This run uses the IHP SG13G2 PDK with a modified .lib file. The gates' delay, capacitance and power values were changed, so the results differ from those of the original IHP SG13G2. The other PDK files (.lef, .gds, wire RC) are unchanged.

### src/rtl/register_bank_8088_ctx_if.sv
// Bus bundle for the 8088-style register bank: write port, two read ports, context-transfer control.
// The master drives requests and indices; the slave (the bank) returns read data and status.
interface register_bank_8088_ctx_if #(
    parameter int DATA_W = 16,
    parameter int ADDR_W = 3
);
    logic              en_write;
    logic [ADDR_W-1:0] reg_write;
    logic [DATA_W-1:0] write_data;
    logic              size;
    logic              select_high_low;
    logic [ADDR_W-1:0] reg_read1;
    logic [ADDR_W-1:0] reg_read2;
    logic [DATA_W-1:0] read_data1;
    logic [DATA_W-1:0] read_data2;
    logic              ctx_start;
    logic              ctx_dir;
    logic              ctx_busy;
    logic              ctx_done;
    logic              write_dropped;

    modport master (
        output en_write, reg_write, write_data, size, select_high_low,
               reg_read1, reg_read2, ctx_start, ctx_dir,
        input  read_data1, read_data2, ctx_busy, ctx_done, write_dropped
    );

    modport slave (
        input  en_write, reg_write, write_data, size, select_high_low,
               reg_read1, reg_read2, ctx_start, ctx_dir,
        output read_data1, read_data2, ctx_busy, ctx_done, write_dropped
    );
endinterface

### src/rtl/register_bank_8088_ctx.sv
// General-purpose register bank with lane writes, two async read ports and a
// shadow bank filled/emptied one register per clock by a save/restore sequencer.
module register_bank_8088_ctx #(
    parameter int DATA_W   = 16,
    parameter int NUM_REGS = 8,
    parameter int ADDR_W   = $clog2(NUM_REGS),
    parameter int BYPASS   = 1
) (
    input  logic                    clk,
    input  logic                    reset,
    register_bank_8088_ctx_if.slave bus
);
    localparam int HALF_W = DATA_W / 2;

    typedef enum logic [1:0] {
        S_IDLE,
        S_COPY,
        S_DONE
    } state_t;

    state_t            state_q, state_d;
    logic [ADDR_W-1:0] idx_q, idx_d;
    logic              dir_q, dir_d;
    logic [DATA_W-1:0] main_q   [NUM_REGS];
    logic [DATA_W-1:0] main_d   [NUM_REGS];
    logic [DATA_W-1:0] shadow_q [NUM_REGS];
    logic [DATA_W-1:0] shadow_d [NUM_REGS];

    logic              busy;
    logic              wr_acc;
    logic [DATA_W-1:0] wr_val;
    logic [DATA_W-1:0] rd1, rd2;

    function automatic logic [DATA_W-1:0] lane_merge(
        input logic [DATA_W-1:0] old_val,
        input logic [DATA_W-1:0] data,
        input logic              full,
        input logic              high
    );
        if (full)      return data;
        else if (high) return {data[HALF_W-1:0], old_val[HALF_W-1:0]};
        else           return {old_val[DATA_W-1:HALF_W], data[HALF_W-1:0]};
    endfunction

    assign busy   = (state_q != S_IDLE);
    assign wr_acc = bus.en_write & ~busy;
    assign wr_val = lane_merge(main_q[bus.reg_write], bus.write_data,
                               bus.size, bus.select_high_low);

    // Forwarding is suppressed under reset so the read ports show the cleared bank.
    always_comb begin
        rd1 = main_q[bus.reg_read1];
        rd2 = main_q[bus.reg_read2];
        if (BYPASS != 0 && wr_acc && !reset) begin
            if (bus.reg_write == bus.reg_read1) rd1 = wr_val;
            if (bus.reg_write == bus.reg_read2) rd2 = wr_val;
        end
    end

    // NOTE: every always_comb output gets its default first, so no path can infer a latch.
    always_comb begin
        state_d  = state_q;
        idx_d    = idx_q;
        dir_d    = dir_q;
        main_d   = main_q;
        shadow_d = shadow_q;

        if (wr_acc) main_d[bus.reg_write] = wr_val;

        unique case (state_q)
            S_IDLE: begin
                if (bus.ctx_start) begin
                    dir_d   = bus.ctx_dir;
                    idx_d   = '0;
                    state_d = S_COPY;
                end
            end
            S_COPY: begin
                if (dir_q) main_d[idx_q]   = shadow_q[idx_q];
                else       shadow_d[idx_q] = main_q[idx_q];
                if (idx_q == ADDR_W'(NUM_REGS - 1)) state_d = S_DONE;
                else                                idx_d   = idx_q + ADDR_W'(1);
            end
            S_DONE:  state_d = S_IDLE;
            default: state_d = S_IDLE;
        endcase
    end

    // NOTE: both banks are reset explicitly because a mid-transfer reset must leave them all-zero.
    always_ff @(posedge clk or posedge reset) begin
        if (reset) begin
            state_q <= S_IDLE;
            idx_q   <= '0;
            dir_q   <= 1'b0;
            for (int i = 0; i < NUM_REGS; i++) begin
                main_q[i]   <= '0;
                shadow_q[i] <= '0;
            end
        end else begin
            state_q  <= state_d;
            idx_q    <= idx_d;
            dir_q    <= dir_d;
            main_q   <= main_d;
            shadow_q <= shadow_d;
        end
    end

    assign bus.read_data1    = rd1;
    assign bus.read_data2    = rd2;
    assign bus.ctx_busy      = busy;
    assign bus.ctx_done      = (state_q == S_DONE);
    assign bus.write_dropped = bus.en_write & busy;

endmodule

### src/flat_wrapper.sv
// flat-port wrapper written by rule: the top's interface ports become plain ports
module register_bank_8088_ctx_flat 
#(
    parameter int DATA_W   = 16,
    parameter int NUM_REGS = 8,
    parameter int ADDR_W   = $clog2(NUM_REGS),
    parameter int BYPASS   = 1
)
  (clk, reset, bus_en_write, bus_reg_write, bus_write_data, bus_size, bus_select_high_low, bus_reg_read1, bus_reg_read2, bus_ctx_start, bus_ctx_dir, bus_read_data1, bus_read_data2, bus_ctx_busy, bus_ctx_done, bus_write_dropped);
  register_bank_8088_ctx_if #(.DATA_W(DATA_W), .ADDR_W(ADDR_W)) bus_i ();
  input  logic clk;
  input  logic reset;
  input wire logic [$bits(bus_i.en_write)-1:0] bus_en_write;
  input wire logic [$bits(bus_i.reg_write)-1:0] bus_reg_write;
  input wire logic [$bits(bus_i.write_data)-1:0] bus_write_data;
  input wire logic [$bits(bus_i.size)-1:0] bus_size;
  input wire logic [$bits(bus_i.select_high_low)-1:0] bus_select_high_low;
  input wire logic [$bits(bus_i.reg_read1)-1:0] bus_reg_read1;
  input wire logic [$bits(bus_i.reg_read2)-1:0] bus_reg_read2;
  input wire logic [$bits(bus_i.ctx_start)-1:0] bus_ctx_start;
  input wire logic [$bits(bus_i.ctx_dir)-1:0] bus_ctx_dir;
  output wire logic [$bits(bus_i.read_data1)-1:0] bus_read_data1;
  output wire logic [$bits(bus_i.read_data2)-1:0] bus_read_data2;
  output wire logic [$bits(bus_i.ctx_busy)-1:0] bus_ctx_busy;
  output wire logic [$bits(bus_i.ctx_done)-1:0] bus_ctx_done;
  output wire logic [$bits(bus_i.write_dropped)-1:0] bus_write_dropped;
  assign bus_i.en_write = bus_en_write;
  assign bus_i.reg_write = bus_reg_write;
  assign bus_i.write_data = bus_write_data;
  assign bus_i.size = bus_size;
  assign bus_i.select_high_low = bus_select_high_low;
  assign bus_i.reg_read1 = bus_reg_read1;
  assign bus_i.reg_read2 = bus_reg_read2;
  assign bus_i.ctx_start = bus_ctx_start;
  assign bus_i.ctx_dir = bus_ctx_dir;
  assign bus_read_data1 = bus_i.read_data1;
  assign bus_read_data2 = bus_i.read_data2;
  assign bus_ctx_busy = bus_i.ctx_busy;
  assign bus_ctx_done = bus_i.ctx_done;
  assign bus_write_dropped = bus_i.write_dropped;
  register_bank_8088_ctx #(.DATA_W(DATA_W), .NUM_REGS(NUM_REGS), .ADDR_W(ADDR_W), .BYPASS(BYPASS)) u_core (.clk(clk), .reset(reset), .bus(bus_i));
endmodule
### config.mk
export PLATFORM = ihp-sg13g2
export DESIGN_NAME = register_bank_8088_ctx_flat
export DESIGN_NICKNAME = d
export VERILOG_FILES = /design/src/rtl/register_bank_8088_ctx_if.sv /design/src/rtl/register_bank_8088_ctx.sv /design/src/flat_wrapper.sv
export SDC_FILE = /design/constraint.sdc
export NUM_CORES = 1
export LEC_CHECK = 0
export BUFFER_PORTS_ARGS = -buffer_cell sg13g2_buf_2
export CAP_MARGIN = 20
export CORE_ASPECT_RATIO = 0.6
export CORE_MARGIN = 20
export CORE_UTILIZATION = 36
export CTS_CLUSTER_DIAMETER = 120
export DETAILED_ROUTE_END_ITERATION = 8
export LIB_FILES = /design/modified/sg13g2_stdcell_typ_1p20V_25C.lib
export PLACE_DENSITY = 0.53
export SYNTH_ARGS = -nofsm -noshare
export SYNTH_HDL_FRONTEND = slang
export SYNTH_SLANG_ARGS = --single-unit
### constraint.sdc
create_clock -name clk -period 7.5 [get_ports clk]
set_input_delay 0.75 -clock clk [delete_from_list [all_inputs] [get_ports clk]]
set_output_delay 0.75 -clock clk [all_outputs]
set_load 0.02 [all_outputs]
### ihp-sg13g2_excerpts/config.mk
# Some lines of ihp-sg13g2/config.mk
# A value set with ?= is a default, which the design's own settings replace.
export DONT_USE_CELLS += \
sg13g2_lgcp_1 \
sg13g2_sighold \
sg13g2_slgcp_1 \
sg13g2_dfrbp_2
export MIN_ROUTING_LAYER    ?= Metal2
export MAX_ROUTING_LAYER    ?= Metal5
### ihp-sg13g2_excerpts/tech.lef
# Some lines of ihp-sg13g2/lef/sg13g2_tech.lef
LAYER Metal1
  TYPE ROUTING ;
  DIRECTION HORIZONTAL ;
  PITCH 0.42 ;
  WIDTH 0.16 ;
END Metal1
LAYER Metal2
  TYPE ROUTING ;
  DIRECTION VERTICAL ;
  PITCH 0.48 ;
  WIDTH 0.20 ;
END Metal2
LAYER Metal3
  TYPE ROUTING ;
  DIRECTION HORIZONTAL ;
  PITCH 0.42 ;
  WIDTH 0.20 ;
END Metal3
LAYER Metal4
  TYPE ROUTING ;
  DIRECTION VERTICAL ;
  PITCH 0.48 ;
  WIDTH 0.20 ;
END Metal4
LAYER Metal5
  TYPE ROUTING ;
  DIRECTION HORIZONTAL ;
  PITCH 0.42 ;
  WIDTH 0.20 ;
END Metal5
# Some lines of ihp-sg13g2/lef/sg13g2_stdcell.lef
SITE CoreSite
  CLASS CORE ;
  SIZE 0.48 BY 3.78 ;
END CoreSite
### ihp-sg13g2_excerpts/setRC.tcl
# Some lines of ihp-sg13g2/setRC.tcl
# kohm/um and pF/um, for estimates until the routed wires are extracted.
set_layer_rc -layer Metal2 -resistance 2.53519E-03 -capacitance 1.69121E-04
set_layer_rc -layer Metal3 -resistance 1.54329E-03 -capacitance 1.82832E-04
set_layer_rc -layer Metal4 -resistance 6.31424E-04 -capacitance 1.66454E-04
set_layer_rc -layer Metal5 -resistance 6.84051E-04 -capacitance 8.57431E-05
set_wire_rc -signal -resistance 2.07259E-03 -capacitance 1.73072E-04
set_wire_rc -clock -resistance 2.48603E-03 -capacitance 1.44812E-04
### ihp-sg13g2_excerpts/modified/cells.lib
/* modified .lib: these are not the original PDK's values */
/* Excerpt of the modified library that the flow read. Cells: for some kinds of gate, the type with
   the most instances after synthesis (run 1). Some cells of the worst setup path after synthesis
   (run 1) are included. Delay tables are given for some arcs of that path, cut to the rows and
   columns near its slews and loads. Further tables are examples, with their first few index points
   only. Other cells, attributes and tables are omitted. */
/* /design/modified/sg13g2_stdcell_typ_1p20V_25C.lib (modified) */
library (sg13g2_stdcell_typ_1p20V_25C) {
  delay_model : table_lookup;
  capacitive_load_unit (1,pf);
  leakage_power_unit : "1pW";
  time_unit : "1ns";
  voltage_unit : "1V";
  nom_voltage : 1.2;
  power_lut_template (POWER_7x7ds1) {
    variable_1 : input_transition_time;
    variable_2 : total_output_net_capacitance;
  }
  lu_table_template (TIMING_DELAY_7x7ds1) {
    variable_1 : input_net_transition;
    variable_2 : total_output_net_capacitance;
  }
  power_lut_template (passive_POWER_7x1ds1) {
    variable_1 : input_transition_time;
  }
  cell (sg13g2_a21oi_1) {
    area : 9.072;
    cell_leakage_power : 62.9624;
    pin (Y) {
      direction : "output";
      function : "!((A1*A2)+B1)";
      timing () {
        related_pin : "A1";
        timing_sense : negative_unate;
        timing_type : combinational;
        cell_rise (TIMING_DELAY_7x7ds1) {
          index_1 ("0.0186, 0.0966");
          index_2 ("0.001, 0.0234");
          values ( \
            "0.0656743, 0.250184", \
            "0.101707, 0.295627" \
          );
        }
      }
      internal_power () {
        related_pin : "B1";
        rise_power (POWER_7x7ds1) {
          index_1 ("0.0186, 0.0966");
          index_2 ("0.001, 0.0234, 0.039");
          values ( \
            "0.00224888, 0.00269757, 0.00265618", \
            "0.00218927, 0.00244801, 0.00249617" \
          );
        }
      }
    }
    pin (A1) {
      direction : "input";
      capacitance : 0.00382768;
    }
    pin (A2) {
      direction : "input";
      capacitance : 0.00387285;
    }
    pin (B1) {
      direction : "input";
      capacitance : 0.00365543;
    }
  }
  cell (sg13g2_and2_1) {
    area : 9.072;
    cell_leakage_power : 78.4377;
    pin (X) {
      direction : "output";
      function : "(A*B)";
      timing () {
        related_pin : "A";
        timing_sense : positive_unate;
        timing_type : combinational;
        cell_rise (TIMING_DELAY_7x7ds1) {
          index_1 ("0.0186, 0.0966");
          index_2 ("0.001, 0.0234");
          values ( \
            "0.0769051, 0.156695", \
            "0.114245, 0.195164" \
          );
        }
      }
    }
    pin (A) {
      direction : "input";
      capacitance : 0.0022883;
    }
    pin (B) {
      direction : "input";
      capacitance : 0.00228251;
    }
  }
  cell (sg13g2_buf_1) {
    area : 7.2576;
    pin (X) {
      direction : "output";
      function : "A";
      timing () {
        related_pin : "A";
        timing_sense : positive_unate;
        timing_type : combinational;
        cell_fall (TIMING_DELAY_7x7ds1) {
          index_1 ("0.3294, 0.6408, 1.263");
          index_2 ("0.001, 0.0234");
          values ( \
            "0.192451, 0.282154", \
            "0.244571, 0.344044", \
            "0.307842, 0.424715" \
          );
        }
      }
    }
    pin (A) {
      direction : "input";
      capacitance : 0.0028066;
    }
  }
  cell (sg13g2_buf_2) {
    area : 9.072;
    cell_leakage_power : 65.3562;
    pin (X) {
      direction : "output";
      function : "A";
      timing () {
        related_pin : "A";
        timing_sense : positive_unate;
        timing_type : combinational;
        cell_fall (TIMING_DELAY_7x7ds1) {
          index_1 ("0.0186, 0.0966");
          index_2 ("0.001, 0.0468");
          values ( \
            "0.0885192, 0.177724", \
            "0.141127, 0.232216" \
          );
        }
      }
    }
    pin (A) {
      direction : "input";
      capacitance : 0.00324788;
    }
  }
  cell (sg13g2_dfrbpq_1) {
    area : 48.9888;
    cell_leakage_power : 188.891;
    pin (Q) {
      direction : "output";
      function : "IQ";
      timing () {
        related_pin : "CLK";
        timing_sense : non_unate;
        timing_type : rising_edge;
        cell_rise (TIMING_DELAY_7x7ds1) {
          index_1 ("0.0186, 0.0966, 0.174");
          index_2 ("0.001, 0.0234, 0.039");
          values ( \
            "0.237594, 0.336765, 0.402605", \
            "0.294702, 0.394747, 0.460764", \
            "0.333719, 0.43358, 0.49958" \
          );
        }
      }
    }
    pin (CLK) {
      direction : "input";
      capacitance : 0.00321283;
      internal_power () {
        rise_power (passive_POWER_7x1ds1) {
          index_1 ("0.0186, 0.0966, 0.174");
          values ( \
            "0.0131457, 0.012686, 0.0127174" \
          );
        }
      }
    }
    pin (D) {
      direction : "input";
      capacitance : 0.00164676;
    }
    pin (RESET_B) {
      direction : "input";
      capacitance : 0.00590053;
    }
    ff (IQ,IQN) {
      clear : "RESET_B'";
      clocked_on : "CLK";
      next_state : "D";
    }
  }
  cell (sg13g2_inv_1) {
    area : 5.4432;
    cell_leakage_power : 23.9412;
    pin (Y) {
      direction : "output";
      function : "!(A)";
      timing () {
        related_pin : "A";
        timing_sense : negative_unate;
        timing_type : combinational;
        cell_rise (TIMING_DELAY_7x7ds1) {
          index_1 ("0.0186, 0.0966");
          index_2 ("0.18, 0.3");
          values ( \
            "0.575172, 0.942936", \
            "0.625538, 0.992574" \
          );
        }
      }
    }
    pin (A) {
      direction : "input";
      capacitance : 0.00243733;
    }
  }
  cell (sg13g2_mux4_1) {
    area : 38.1024;
    cell_leakage_power : 237.137;
    pin (X) {
      direction : "output";
      function : "(A0*(!S0*!S1))+(A1*(S0*!S1))+(A2*(!S0*S1))+(A3*(S0*S1))";
      timing () {
        related_pin : "A0";
        timing_sense : positive_unate;
        timing_type : combinational;
        cell_rise (TIMING_DELAY_7x7ds1) {
          index_1 ("0.0186, 0.0966, 0.174");
          index_2 ("0.001, 0.0234");
          values ( \
            "0.20624, 0.325763", \
            "0.255669, 0.375395", \
            "0.297005, 0.418152" \
          );
        }
      }
      internal_power () {
        related_pin : "S1";
        rise_power (POWER_7x7ds1) {
          index_1 ("0.0186, 0.0966");
          index_2 ("0.001, 0.0234, 0.039");
          values ( \
            "0.00594918, 0.00618854, 0.0062251", \
            "0.0061839, 0.00647382, 0.00649286" \
          );
        }
      }
    }
    pin (A0) {
      direction : "input";
      capacitance : 0.0026711;
    }
    pin (A1) {
      direction : "input";
      capacitance : 0.00264935;
    }
    pin (A2) {
      direction : "input";
      capacitance : 0.00266981;
    }
    pin (A3) {
      direction : "input";
      capacitance : 0.0027291;
    }
    pin (S0) {
      direction : "input";
      capacitance : 0.00791883;
    }
    pin (S1) {
      direction : "input";
      capacitance : 0.00481733;
    }
  }
  cell (sg13g2_nand2_1) {
    area : 7.2576;
    cell_leakage_power : 49.5598;
    pin (Y) {
      direction : "output";
      function : "!(A*B)";
    }
    pin (A) {
      direction : "input";
      capacitance : 0.0034054;
    }
    pin (B) {
      direction : "input";
      capacitance : 0.00351418;
    }
  }
  cell (sg13g2_nand3_1) {
    area : 9.072;
    pin (Y) {
      direction : "output";
      function : "!(A*B*C)";
      timing () {
        related_pin : "B";
        timing_sense : negative_unate;
        timing_type : combinational;
        cell_fall (TIMING_DELAY_7x7ds1) {
          index_1 ("0.6408, 1.263, 2.5074");
          index_2 ("0.001, 0.0234, 0.039");
          values ( \
            "0.187932, 0.490654, 0.63811", \
            "0.245309, 0.651955, 0.837536", \
            "0.332562, 0.880008, 1.13" \
          );
        }
      }
    }
    pin (A) {
      direction : "input";
      capacitance : 0.00339813;
    }
    pin (B) {
      direction : "input";
      capacitance : 0.0035512;
    }
    pin (C) {
      direction : "input";
      capacitance : 0.00351542;
    }
  }
  cell (sg13g2_nor2_1) {
    area : 7.2576;
    cell_leakage_power : 43.9495;
    pin (Y) {
      direction : "output";
      function : "!(A+B)";
      timing () {
        related_pin : "A";
        timing_sense : negative_unate;
        timing_type : combinational;
        cell_rise (TIMING_DELAY_7x7ds1) {
          index_1 ("0.0186, 0.0966");
          index_2 ("0.001, 0.0234");
          values ( \
            "0.0419479, 0.172917", \
            "0.0656106, 0.20404" \
          );
        }
      }
    }
    pin (A) {
      direction : "input";
      capacitance : 0.003588;
    }
    pin (B) {
      direction : "input";
      capacitance : 0.00344449;
    }
  }
  cell (sg13g2_o21ai_1) {
    area : 9.072;
    cell_leakage_power : 59.5208;
    pin (Y) {
      direction : "output";
      function : "!((A1+A2)*B1)";
      timing () {
        related_pin : "A1";
        timing_sense : negative_unate;
        timing_type : combinational;
        cell_rise (TIMING_DELAY_7x7ds1) {
          index_1 ("0.0186, 0.0966");
          index_2 ("0.001, 0.0234, 0.039");
          values ( \
            "0.0728572, 0.243753, 0.360773", \
            "0.10393, 0.279075, 0.396402" \
          );
        }
      }
    }
    pin (A1) {
      direction : "input";
      capacitance : 0.00364127;
    }
    pin (A2) {
      direction : "input";
      capacitance : 0.00360785;
    }
    pin (B1) {
      direction : "input";
      capacitance : 0.0034664;
    }
  }
  cell (sg13g2_or2_1) {
    area : 9.072;
    cell_leakage_power : 54.0006;
    pin (X) {
      direction : "output";
      function : "(A+B)";
      timing () {
        related_pin : "A";
        timing_sense : positive_unate;
        timing_type : combinational;
        cell_fall (TIMING_DELAY_7x7ds1) {
          index_1 ("0.0966, 0.174");
          index_2 ("0.001, 0.0234");
          values ( \
            "0.118425, 0.181931", \
            "0.138317, 0.203456" \
          );
        }
      }
    }
    pin (A) {
      direction : "input";
      capacitance : 0.00316;
    }
    pin (B) {
      direction : "input";
      capacitance : 0.00294031;
    }
  }
  cell (sg13g2_xnor2_1) {
    area : 14.5152;
    cell_leakage_power : 77.9068;
    pin (Y) {
      direction : "output";
      function : "!(A^B)";
      timing () {
        related_pin : "A";
        timing_sense : non_unate;
        timing_type : combinational;
        cell_rise (TIMING_DELAY_7x7ds1) {
          index_1 ("0.0186, 0.0966, 0.174");
          index_2 ("0.001, 0.0234");
          values ( \
            "0.0527642, 0.180823", \
            "0.0794797, 0.212026", \
            "0.0960758, 0.238976" \
          );
        }
      }
    }
    pin (A) {
      direction : "input";
      capacitance : 0.00567801;
    }
    pin (B) {
      direction : "input";
      capacitance : 0.00513919;
    }
  }
}
# results with the modified .lib
Word-level counts from Yosys, hierarchy flattened --
Cells that the tools add are included.
Word-level totals: bits of input ports 32, flip-flop bits (word level) 262, word-level logic and storage cells 90, output and inout bits 35
Cells by class: $lt $le $gt $ge 6, equality and inequality tests 8, add/sub/neg operators 1, mux-type cells 37, reductions and logical operators 11, bitwise operators 8
Operator list (count):
- 128-bit bitwise mux | 3
- 128-bit 2-to-1 mux | 3
- 16-bit 2-to-1 mux | 18
- 16-bit binary-select mux with 3-bit select | 5
- 16-bit demux with 3-bit select | 2
- 4-bit greater-or-equal comparator (second input constant) | 4
- 3-bit inverter with 4-bit output | 4
- 4-bit by 1-bit < comparator with 1-bit output (second input constant) | 2
- 3-bit equality test | 2
- 3-bit 2-to-1 mux | 2
- 3-bit one-hot mux with 2 select lines | 1
- 2-bit AND reduction | 3
- 2-bit 2-to-1 mux | 2
- 2-bit inequality test (second input constant) | 2
- 2-bit one-hot mux with 2 select lines | 1
- 2-bit nonzero test | 2
- 3-bit by 1-bit adder with 3-bit output (second input constant) | 1
- 3-bit equality test (second input constant) | 1
- 1-bit logical AND | 3
- 3-bit AND reduction | 1
- 1-bit bitwise AND | 2
- 2-bit by 1-bit equality test with 1-bit output (second input constant) | 1
- 2-bit equality test (second input constant) | 1
- 2-bit zero test | 1
- 3 further kinds | 4

Logic depth before layout (Yosys ltp) --
Gate-level depths: netlist (run 1).
word-level depth 11, gate-level depth with buffers 10, gate-level depth less buffers 6

Worst setup path after synthesis (run 1) --
No wires, ideal clock.
path kind input -> output, start input port reset, end output port bus_read_data2[0], path buffers 3, setup slack -506 ps, arrival 7256 ps, data required time 6750 ps, cell stages on the path 7, cells stage by stage inv_1 nand3_1 buf_1 or2_1 buf_2 buf_4 o21ai_1
Between the ends: cells in the longest elaborated chain, start to end 3
RTL lines:
- start: declaration | RTL line flat_wrapper.sv:12 | input logic reset;
- 1-bit zero test | RTL line register_bank_8088_ctx.sv:54 | if (BYPASS != 0 && wr_acc && !reset) begin
- 1-bit logical AND | RTL line register_bank_8088_ctx.sv:54
- 16-bit 2-to-1 mux | RTL line register_bank_8088_ctx.sv:54
- end: declaration | RTL line flat_wrapper.sv:23 | output wire logic [$bits(bus_i.read_data2)-1:0] bus_read_data2;
No other way between the ends.

Worst setup path after layout (run 1) --
start register u_core.state_q[0], end output port bus_read_data2[7]
Between the ends: cells in the longest elaborated chain, start to end 5
RTL lines:
- start: declaration | RTL line register_bank_8088_ctx.sv:21 | state_t state_q, state_d;
- start signal: assignment | RTL line register_bank_8088_ctx.sv:100 | state_q <= state_d;
- 2-bit nonzero test | RTL line register_bank_8088_ctx.sv:45 | assign busy = (state_q != S_IDLE);
- 1-bit inverter | RTL line register_bank_8088_ctx.sv:46 | assign wr_acc = bus.en_write & ~busy;
- 1-bit bitwise AND | RTL line register_bank_8088_ctx.sv:46
- 1-bit logical AND | RTL line register_bank_8088_ctx.sv:54
- 16-bit 2-to-1 mux | RTL line register_bank_8088_ctx.sv:54
No other way between the ends.

The excerpt's cells in the synthesized netlist (run 1) --
Cells by type:
- dfrbpq_1 | count 262, total area 12835.1 um2
- a21oi_1 | count 238, total area 2159.1 um2
- nor2_1 | count 190, total area 1378.9 um2
- o21ai_1 | count 135, total area 1224.7 um2
- nand2_1 | count 126, total area 914.5 um2
- mux4_1 | count 93, total area 3543.5 um2
- buf_2 | count 83, total area 753.0 um2
- inv_1 | count 44, total area 239.5 um2
- and2_1 | count 34, total area 308.4 um2
- nand3_1 | count 34, total area 308.4 um2
- buf_1 | count 23, total area 166.9 um2
- or2_1 | count 12, total area 108.9 um2
- xnor2_1 | count 6, total area 87.1 um2
- types not in the excerpt (27) | count 614, total area 9114.8 um2
- all cells | count 1894, total area 33142.9 um2

Worst setup path after synthesis (run 1), arc by arc --
No wires, ideal clock.
Launch: path kind input -> output, arrival at the input port 0.7500 ns
Arc by arc:
- inv_1 | arc A to Y, transitions fall to rise, slew at the input 0.0000 ns, load 1.5526 pF, cell delay 4.7718 ns
- nand3_1 | arc B to Y, transitions rise to fall, slew at the input 6.9317 ns, load 0.0028 pF, cell delay 0.7256 ns
- buf_1 | arc A to X, transitions fall to fall, slew at the input 0.7507 ns, load 0.0169 pF, cell delay 0.3284 ns
- or2_1 | arc A to X, transitions fall to fall, slew at the input 0.1109 ns, load 0.0032 pF, cell delay 0.1283 ns
- buf_2 | arc A to X, transitions fall to fall, slew at the input 0.0293 ns, load 0.0275 pF, cell delay 0.1475 ns
- buf_4 | arc A to X, transitions fall to fall, slew at the input 0.0787 ns, load 0.0351 pF, cell delay 0.1670 ns
- o21ai_1 | arc A1 to Y, transitions fall to rise, slew at the input 0.0620 ns, load 0.0200 pF, cell delay 0.2371 ns
At the end point: arrival 7.2558 ns, data required time 6.7500 ns, setup slack -0.5058 ns

# results with the modified .lib
==> metrics.txt, run 1 <==
multi-input logic area 16000 sq um; pins over their fanout limit 0; num rows 61; Worst Path Required 6.75 ns; Synth top area share 0.387; register area 12800 sq um; CTS tree built; Port Buffer Count 66; routed wire length 98700 um; Syn Area/Cell 17.5 sq um; num ports 67; Post-CTS Repair Setup Buffers 0; worst endpoint data arrival time 4.01 ns; Yosys top cell by area dfrbpq_1; Fin. Hold Viols 0; reg2reg start u_core.idx_q[2]; Detail Route Antenna Nets 0; relative slew slack 0.378; Post-Route Utilization 0.374; WS Path Type flip-flop to output pin; RSZ-0062 raised after global routing false; Hold EP u_core.shadow_q[97]; Synth Instances 1894; CTS H-tree depth 3; Worst setup SP type flip-flop; Nets 2028; DRT Pass-1 Iters 5; grt total ovfl 0; overall routing resource usage 0.105; Tapcell Cnt 0; Max Root-Sink Buffers 3; static leakage 1800 nW; post-DP HPWL 76900 um; maximum vdd drop 4.46 mV; initial antenna violation count 0; crit end category output pin; die area 119000 sq um; Unique masters post-synth 40; Slew @ Worst Pin 1.56 ns; critical hold path startpoint u_core.shadow_q[97]; count of hold buffers inserted by post-cts repair 0; Inserted Diodes 0; RR Endpoint u_core.shadow_q[15]; drt first-iter violations 1339; Ys Warns 1; post-synthesis sequential area ratio 0.387; pwr/cell area 235 nW/um^2; Final Max Slew Viols 0; Area Growth Syn to Fin 1.85%; minimum clock period 4.76 ns; status complete, no violations; clk sinks 262; Setup Skew 0.0112 ns; most frequent cells in the layout dfrbpq_1, buf_1, a21oi_1; placed cells 1952; routability cong. 0.550; global-route wire length before repair 140000 um; vias in the first global route 16000; setup TNS 0 ns; # setup viols final 0; reg2reg path depth 9; Synth Flop Type dfrbpq_1; Die Span X 432 um; # DRC 0; Max Cap Viol 0; root buffer cell buf_16; CP Max Fanout 7; post_cts resized 0; FMAX 210 MHz; flops & latches, synth 262; fraction of layout cells with a size suffix above 1 0.0789; final cycle utilization of the critical path 0.635; synthesized area 33100 sq um; drt wl/cell 49.3 um; most common cell after layout, fill and taps aside dfrbpq_1; reg-to-reg slack, setup 3.54 ns; Final Worst Setup Slack 2.74 ns; starting density of the core 0.367; Vias 16000; Area contributors post-synth dfrbpq_1, mux4_1, a21oi_1; number of CTS-inserted buffers 42; vias per cell 7.99; Worst Hold Class flip-flop to flip-flop; Clock Latency Late Sink 0.46 ns; syn nets 1926; Die Span Y 275 um; worst slack, placed 3.30 ns; fillers 5680; Hold Crit Depth 2; Worst-path clk slew 0.04 ns; Core Box Area 90200 sq um; final std cells w/o fill 2002; largest net degree at the start of global routing 9
Yosys cell counts, drive strengths merged, types with 19 or more instances:
cell / number
a22oi: 165
buf: 253
a21o: 30
mux4: 93
and2: 34
o21ai: 135
nor2: 198
a221oi: 54
nand3: 34
nand2b: 22
nand2: 132
nor2b: 19
mux2: 87
dfrbpq: 262
a21oi: 241
inv: 50
power by group:
group	internal [mW]	switching (mW)
clock network	1.00	0.545
logic	0.911	1.62
registers	3.35	0.487
total	5.27	2.65
critical path, stage by stage, from the launching register on:
cell and delay (ns):
dfrbpq_1 0.38, nor2_2 0.27, buf_1 0.53, nand3_1 0.76
nor2_1 0.98, nand2_1 0.21, o21ai_1 0.19, buf_2 0.22
stage by stage:
step	hold WS [ns]	area (sq um)	total power [mW]
global placement	0.429	31500	6.28
floorplan	0.413	33200	5.73
CTS	0.451	33800	7.85
finish	0.450	33800	7.92
detailed placement	0.431	31500	6.32
global route	0.459	33800	8.21
sequential cells by signal (all words and copies together) (netlist names):
register / cells
u_core.dir_q: 1
u_core.idx_q: 3
u_core.main_q: 128
u_core.shadow_q: 128
u_core.state_q: 2
layer usage:
layer,wire [um],GRT usage,up-vias
Metal5,361,0.00112,-
Metal4,4410,0.00261,25
Metal3,53800,0.210,680
Metal2,40200,0.205,7895
Metal1,-,-,7389
final cells by class:
type                       count  area share
clock inverter                 1    0.000215
inverter                      50     0.00854
clock buffer                  49      0.0658
timing repair buffer         311      0.0704
multi-input combinational   1329       0.475
sequential                   262       0.380
worst max-delay path by stage:
stage | from | endpoint | slack [ns] | cells after the start
2_1_floorplan | reset | bus_read_data2[0] | 2.20 | 7
6_report | u_core.state_q[0] | bus_read_data2[7] | 2.74 | 7
3_3_place_gp | u_core.state_q[0] | bus_read_data2[7] | 3.36 | 7
4_1_cts | u_core.state_q[0] | bus_read_data2[7] | 2.86 | 9
5_1_grt | u_core.state_q[1] | bus_read_data2[7] | 2.58 | 7
3_5_place_dp | bus_reg_write[2] | bus_read_data1[11] | 3.30 | 10
logic make-up (layout without fill, tap and decap cells):
kind of cell	count (synthesis)	after routing	synth area share
AO/OA/AOI/OAI	625	625	0.193
AND/OR/NAND/NOR	518	518	0.134
buffers and inverters	303	411	0.129
flip-flops	262	262	0.387
multiplexers	180	180	0.155
XOR/XNOR	6	6	0.00263
(Power assumes the default switching activity.)
==> inputs of run 2 (changes only) <==
--- a/config.mk
+++ b/config.mk
@@ -5,6 +5,7 @@
 export SDC_FILE = /design/constraint.sdc
 export NUM_CORES = 1
 export LEC_CHECK = 0
+export ABC_AREA = 1
 export BUFFER_PORTS_ARGS = -buffer_cell sg13g2_buf_2
 export CAP_MARGIN = 20
 export CORE_ASPECT_RATIO = 0.6
@@ -13,7 +14,7 @@
 export CTS_CLUSTER_DIAMETER = 120
 export DETAILED_ROUTE_END_ITERATION = 8
 export LIB_FILES = /design/modified/sg13g2_stdcell_typ_1p20V_25C.lib
-export PLACE_DENSITY = 0.53
+export PLACE_DENSITY = 0.52
 export SYNTH_ARGS = -nofsm -noshare
 export SYNTH_HDL_FRONTEND = slang
 export SYNTH_SLANG_ARGS = --single-unit
==> constraint.sdc (replaced) <==
create_clock -name clk -period 3.9 [get_ports clk]
set_input_delay 0.39 -clock clk [delete_from_list [all_inputs] [get_ports clk]]
set_output_delay 0.39 -clock clk [all_outputs]
set_load 0.02 [all_outputs]
# results with the modified .lib
==> run 2 against run 1 <==
  * Utilization decreased by 0.86 points
  * Wire length down 0.62%
  * Sequential power increased by 80%
  * Clock skew is 0.0016 ns higher
  * Combinational power up 51%
  * Synthesized cell count rose by 46%
  * Cell area grew 6.8%
  * Via count up 18%
  * Worst setup slack worse by 2.0 ns
  * Critical path type unchanged
==> metrics.txt, run 2 <==
CTS tree built (unchanged); maximum vdd drop 8.82 mV (was 4.46 mV); die area 127000 sq um (was 119000 sq um); clk sinks 262 (unchanged); Die Span Y 285 um (was 275 um); Detail Route Antenna Nets 0 (unchanged); routed wire length 98100 um (was 98700 um); power share of the clock group 0.216 (was 0.196); count of hold buffers inserted by post-cts repair 0 (unchanged); overall routing resource usage 0.0973 (was 0.105); drt wl/cell 34.0 um (was 49.3 um); grt total ovfl 0 (unchanged); power share of the combinational group 0.278 (was 0.320); Worst setup SP type flip-flop (unchanged); Worst Hold Class primary input to flip-flop (was flip-flop to flip-flop); vias per cell 6.51 (was 7.99); synthesized area 35900 sq um (was 33100 sq um); minimum clock period 3.20 ns; Inserted Diodes 0 (unchanged); pwr/cell area 380 nW/um^2 (was 235 nW/um^2); DRT Pass-1 Iters 5 (unchanged); reg2reg start u_core.idx_q[0] (was u_core.idx_q[2]); Yosys top cell by area dfrbpq_1 (unchanged); Net Switching 4.50 mW (was 2.65 mW); post-synthesis sequential area ratio 0.357 (was 0.387); static leakage 1960 nW (was 1800 nW); Worst Path Required 3.51 ns (was 6.75 ns); reg-to-reg slack, setup 0.96 ns (was 3.54 ns); Slew @ Worst Pin 0.722 ns (was 1.56 ns); Unique masters post-synth 33 (was 40); Metal4 wire length 4080 um (was 4410 um); root buffer cell buf_16 (unchanged); Tapcell Cnt 0 (unchanged); CP Max Fanout 7 (unchanged); pins over their fanout limit 0 (unchanged); WS Path Type flip-flop to output pin (unchanged); most frequent cells in the layout o21ai_1, nor2_1, nand2_1 (was dfrbpq_1, buf_1, a21oi_1); flops & latches, synth 262 (unchanged); Setup Skew 0.0128 ns (was 0.0112 ns); Vias 18800 (was 16000); Area contributors post-synth dfrbpq_1, o21ai_1, nor2_1 (was dfrbpq_1, mux4_1, a21oi_1); Reg power frac 0.505 (was 0.485); cell types with the highest counts after synthesis o21ai_1, nor2_1, nand2_1, inv_1, dfrbpq_1 (was dfrbpq_1, a21oi_1, nor2_1, a22oi_1, o21ai_1); most common cell after layout, fill and taps aside o21ai_1 (was dfrbpq_1); setup TNS 0 ns (unchanged); Top Registers u_core.main_q: 128 flops, u_core.shadow_q: 128 flops, u_core.idx_q: 3 flops (unchanged); relative slew slack 0.712 (was 0.378); reg2reg path depth 6 (was 9); Port Buffer Count 66 (unchanged); syn nets 2793 (was 1926); Synth Instances 2761 (was 1894); crit end category output pin (unchanged); Syn Area/Cell 13.0 sq um (was 17.5 sq um); Nets 2913 (was 2028); Hold Crit Depth 3 (was 2); Fin. Hold Viols 0 (unchanged); routability cong. 0.500 (was 0.550); Area Growth Syn to Fin 0.394% (was 1.85%); vias in the first global route 18700 (was 16000); WL Metal2 40600 um (was 40200 um); cell with the most instances after synthesis o21ai_1 (was dfrbpq_1); # setup viols final 0 (unchanged); drt first-iter violations 1116 (was 1339); global-route wire length before repair 144000 um (was 140000 um); Synth top area share 0.357 (was 0.387); Die Span X 448 um (was 432 um); initial antenna violation count 0 (unchanged); # DRC 0 (unchanged); Clock Latency Late Sink 0.46 ns (about the same); Final Max Slew Viols 0 (unchanged); Max Cap Viol 0 (unchanged); FMAX 312 MHz; num rows 64 (was 61); worst endpoint data arrival time 2.81 ns (was 4.01 ns); fraction of layout cells with a size suffix above 1 0.0925 (was 0.0789); largest net degree at the start of global routing 9 (unchanged); status complete, no violations (unchanged); critical hold path startpoint bus_ctx_dir (was u_core.shadow_q[97]); Hold EP u_core.dir_q (was u_core.shadow_q[97]); Metal3 routed WL 53400 um (was 53800 um); Ys Warns 1 (unchanged); RR Endpoint u_core.main_q[126] (was u_core.shadow_q[15]); Post-Route Utilization 0.366 (was 0.374); post_cts resized 0 (unchanged); starting density of the core 0.364 (was 0.367); Synth Flop Type dfrbpq_1 (unchanged); Max Root-Sink Buffers 3 (unchanged); crit path from u_core.state_q[0] (unchanged); Pint 9.20 mW (was 5.27 mW); Post-CTS Repair Setup Buffers 0 (unchanged); number of CTS-inserted buffers 42 (unchanged); post-DP HPWL 77800 um (was 76900 um); final cycle utilization of the critical path 0.821; sw frac 0.328 (was 0.335); num ports 67 (unchanged); CTS H-tree depth 3 (unchanged); Worst-path clk slew 0.04 ns (about the same); Core Box Area 98600 sq um (was 90200 sq um); RSZ-0062 raised after global routing false (unchanged)
## run 2: cell types whose count changed after synthesis, sizes merged, moves of 54 or more
cell and delta:
nand2 +304, mux2 -86, inv +257, o21ai +321, nor2 +269, nor3 +179
mux4 -93, a221oi -54, a21oi -160
## run 2: cell families after synthesis
group | count (synthesis) | synth area share
buffers and inverters | 601 | 0.190
and+or+nand+nor | 1234 | 0.278
muxes | 1 | 0.000505
DFF | 262 | 0.357
AOI/OAI and AO/OA | 657 | 0.172
xor gates and xnor gates | 6 | 0.00243
## run 2: routing by layer
metal / part of all wire / GRT usage / vias to the layer above
Metal5: 0.00034 / 0.000105 / -
Metal4: 0.042 / 0.00126 / 2
Metal3: 0.54 / 0.194 / 671
Metal2: 0.41 / 0.193 / 8847
Metal1: - / - / 9283
## run 2: layout make-up
| class | count | area [sq um] |
|---|---|---|
| inverters | 307 | 1850 |
| repair buffers | 370 | 2870 |
| multi-input cells | 1898 | 16300 |
| clock buffers | 49 | 2220 |
| clock inverters | 1 | 7.26 |
| fillers | 6512 | 62500 |
| flip-flops and latches | 262 | 12800 |
## run 2: power by group through the flow
stage / logic, mW / clock network (mW) / registers [mW]
detailed placement: 3.75 / 0 / 6.96
global placement: 3.70 / 0 / 6.96
global route: 4.20 / 3.07 / 7.01
CTS: 3.77 / 2.96 / 6.91
floorplan: 3.67 / 0 / 6.54
finish: 3.81 / 2.96 / 6.93
## run 2: how the worst max path moves through the flow
| stage | to | cells after the start |
|---|---|---|
| 2_1_floorplan | bus_read_data1[12] | 7 |
| 3_3_place_gp | u_core.shadow_q[41] | 7 |
| 3_5_place_dp | bus_read_data2[6] | 12 |
| 4_1_cts | bus_read_data1[12] | 10 |
| 5_1_grt | bus_read_data1[12] | 10 |
| 6_report | bus_read_data1[12] | 10 |
## run 2: stage by stage
step	area [sq um]	power, mW	worst slack (ns)	cells	hold WS [ns]
floorplan	35900	10.2	0.752	2761	0.398
global placement	33800	10.7	0.929	2837	0.412
detailed placement	33800	10.7	0.914	2837	0.416
CTS	36100	13.6	0.568	2887	0.200
global route	36100	14.3	0.438	2887	0.234
finish	36100	13.7	0.700	2887	0.278
## run 2: critical path: stages, from the launching register on
cell	delay [ns]
dfrbpq_1	0.33
nor2_2	0.12
inv_2	0.06
nor2_2	0.25
nand2_2	0.20
nor4_2	0.37
buf_1	0.48
inv_8	0.11
nor2_1	0.08
a21oi_1	0.12
buf_2	0.23
==> inputs of run 3 (changes only) <==
--- a/config.mk
+++ b/config.mk
@@ -5,7 +5,7 @@
 export SDC_FILE = /design/constraint.sdc
 export NUM_CORES = 1
 export LEC_CHECK = 0
-export ABC_AREA = 1
+export ABC_AREA = 0
 export BUFFER_PORTS_ARGS = -buffer_cell sg13g2_buf_2
 export CAP_MARGIN = 20
 export CORE_ASPECT_RATIO = 0.6
@@ -14,7 +14,7 @@
 export CTS_CLUSTER_DIAMETER = 120
 export DETAILED_ROUTE_END_ITERATION = 8
 export LIB_FILES = /design/modified/sg13g2_stdcell_typ_1p20V_25C.lib
-export PLACE_DENSITY = 0.52
+export PLACE_DENSITY = 0.51
 export SYNTH_ARGS = -nofsm -noshare
 export SYNTH_HDL_FRONTEND = slang
 export SYNTH_SLANG_ARGS = --single-unit
==> constraint.sdc (replaced) <==
create_clock -name clk -period 3.1 [get_ports clk]
set_input_delay 0.31 -clock clk [delete_from_list [all_inputs] [get_ports clk]]
set_output_delay 0.31 -clock clk [all_outputs]
set_load 0.02 [all_outputs]
# results with the modified .lib
==> run 3 against run 2 <==
  * Worst setup slack worse by 0.59 ns
  * Sequential power is 34% higher
  * Cell count is 27% lower
  * Combinational power is 68% higher
  * Clock power is 27% higher
  * Critical endpoint is now bus_read_data2[3]
  * Largest power group unchanged
==> metrics.txt, run 3 (synthesis gave the netlist of run 1 again) <==
status complete, no violations (unchanged); # DRC 0 (unchanged); Area Growth Syn to Fin 5.70% (was 0.394%); RR Endpoint u_core.shadow_q[25] (was u_core.main_q[126]); reg2reg path depth 7 (was 6); Nets 2137 (was 2913); power share of the clock group 0.193 (was 0.216); Placed Area 32800 sq um (was 33800 sq um); DRT Pass-1 Iters 5 (unchanged); Max Cap Viol 0 (unchanged); Worst setup SP type primary input (was flip-flop); Vias 16400 (was 18800); largest net degree at the start of global routing 9 (unchanged); WS Path Type primary input to output pin (was flip-flop to output pin); worst slack, placed 0.159 ns (was 0.914 ns); pwr/cell area 555 nW/um^2 (was 380 nW/um^2); Inserted Diodes 0 (unchanged); CP Max Fanout 8 (was 7); Pwr Total 19.5 mW (was 13.7 mW); maximum vdd drop 6.43 mV (was 8.82 mV); Metal4 wire length 4440 um (was 4080 um); Die Span X 432 um (was 448 um); die area 119000 sq um (was 127000 sq um); worst endpoint data arrival time 2.68 ns (was 2.81 ns); Final Max Slew Viols 0 (unchanged); Core Box Area 90200 sq um (was 98600 sq um); grt total ovfl 0 (unchanged); routability cong. 0.545 (was 0.500); power share of the combinational group 0.329 (was 0.278); critical hold path startpoint bus_ctx_dir (unchanged); Design Area, Final 35000 sq um (was 36100 sq um); num rows 61 (was 64); static leakage 1770 nW (was 1960 nW); Worst Path Required 2.79 ns (was 3.51 ns); Metal3 routed WL 55700 um (was 53400 um); most frequent cells in the layout buf_1, dfrbpq_1, a21oi_1 (was o21ai_1, nor2_1, nand2_1); Max Root-Sink Buffers 3 (unchanged); fraction of layout cells with a size suffix above 1 0.117 (was 0.0925); Tapcell Cnt 0 (unchanged); relative slew slack 0.640 (was 0.712); reg2reg start u_core.idx_q[0] (unchanged); Post-Route Utilization 0.388 (was 0.366); Port Buffer Count 66 (unchanged); initial antenna violation count 0 (unchanged); routed wire length 102000 um (was 98100 um); Detail Route Antenna Nets 0 (unchanged); number of CTS-inserted buffers 42 (unchanged); Net Switching 6.52 mW (was 4.50 mW); most common cell after layout, fill and taps aside buf_1 (was o21ai_1); count of hold buffers inserted by post-cts repair 0 (unchanged); starting density of the core 0.367 (was 0.364); crit end category output pin (unchanged); Final Worst Setup Slack 0.112 ns (was 0.700 ns); final cycle utilization of the critical path 0.964; num ports 67 (unchanged); Worst-path clk slew 0.04 ns (about the same); Clock Latency Late Sink 0.46 ns (about the same); worst hold slack 0.158 ns (was 0.278 ns); minimum clock period 2.99 ns; vias per cell 7.79 (was 6.51); RSZ-0062 raised after global routing false (unchanged); Fin. Hold Viols 0 (unchanged); # setup viols final 0 (unchanged); critical path endpoint bus_read_data2[3] (was bus_read_data1[12]); placed cells 2059 (was 2837); drt wl/cell 48.4 um (was 34.0 um); WL Metal2 41500 um (was 40600 um); Reg power frac 0.478 (was 0.505); Setup Skew 0.0187 ns (was 0.0128 ns); global-route wire length before repair 143000 um (was 144000 um); CTS tree built (unchanged); Worst Hold Class primary input to flip-flop (unchanged); crit path from bus_reg_read2[0] (was u_core.state_q[0]); drt first-iter violations 1331 (was 1116); Slew @ Worst Pin 0.904 ns (was 0.722 ns); final std cells w/o fill 2111 (was 2887); reg-to-reg slack, setup 0.17 ns (was 0.96 ns); pins over their fanout limit 0 (unchanged); setup TNS 0 ns (unchanged); overall routing resource usage 0.108 (was 0.0973); Pint 12.9 mW (was 9.20 mW); CTS H-tree depth 3 (unchanged); vias in the first global route 16400 (was 18700); post-DP HPWL 80300 um (was 77800 um); Die Span Y 275 um (was 285 um); clk sinks 262 (unchanged); FMAX 335 MHz; Top Registers u_core.main_q: 128 flops, u_core.shadow_q: 128 flops, u_core.idx_q: 3 flops (unchanged); root buffer cell buf_16 (unchanged); sw frac 0.335 (was 0.328); fillers 5607 (was 6512)
[run 3: changes by cell type in the layout (fill, tap and decap cells not counted), sizes merged, moves of 86 or more]
cell	previous run	this run
o21ai	456	135
inv	308	51
nor2	467	198
mux4	0	93
nor3	196	17
nand2	436	132
a21oi	81	241
mux2	1	87
[run 3: final cells by class]
cell class | count | area [sq um] | share of cell area
multi-input combinational | 1329 | 16000 | 0.458
sequential | 262 | 12800 | 0.366
timing repair buffer | 420 | 3640 | 0.104
clock buffer | 49 | 2220 | 0.0634
inverter | 50 | 292 | 0.00834
clock inverter | 1 | 7.26 | 0.000207
[run 3: worst min path at each step]
stage / endpoint / slack (ns) / depth (start not counted)
after global placement: u_core.shadow_q[124] / 0.43 / 2
final: u_core.dir_q / 0.16 / 2
after CTS: u_core.dir_q / 0.07 / 2
after detailed placement: u_core.shadow_q[56] / 0.43 / 2
after floorplan: u_core.shadow_q[34] / 0.41 / 2
after global routing: u_core.dir_q / 0.09 / 2
[run 3: per-layer routing]
metal   GRT usage  up-vias  part of all wire
Metal1          -     7632                 -
Metal2      0.208     8048              0.41
Metal3      0.219      715              0.54
Metal4    0.00268       49             0.043
Metal5    0.00135        -            0.0060
[run 3: timing repair]
item	CTS	global route
endpoints found under the hold margin	0	0
gates resized for setup	0	3
setup buffers	0	2
endpoints found under the setup margin	0	15
[run 3: worst max-delay path, stage by stage]
cell and delay, ns:
buf_2 0.27, buf_8 0.22, buf_1 0.49, buf_1 0.42
mux4_1 0.44, mux2_1 0.21, nand2_1 0.07, o21ai_1 0.08
buf_2 0.17
[run 3: power by group through the flow]
stage	sequential (mW)	clock (mW)	combinational, mW
detailed placement	9.31	0	6.24
global route	9.42	3.86	6.89
finish	9.30	3.75	6.41
global placement	9.30	0	6.19
CTS	9.25	3.74	6.28
floorplan	8.82	0	5.00
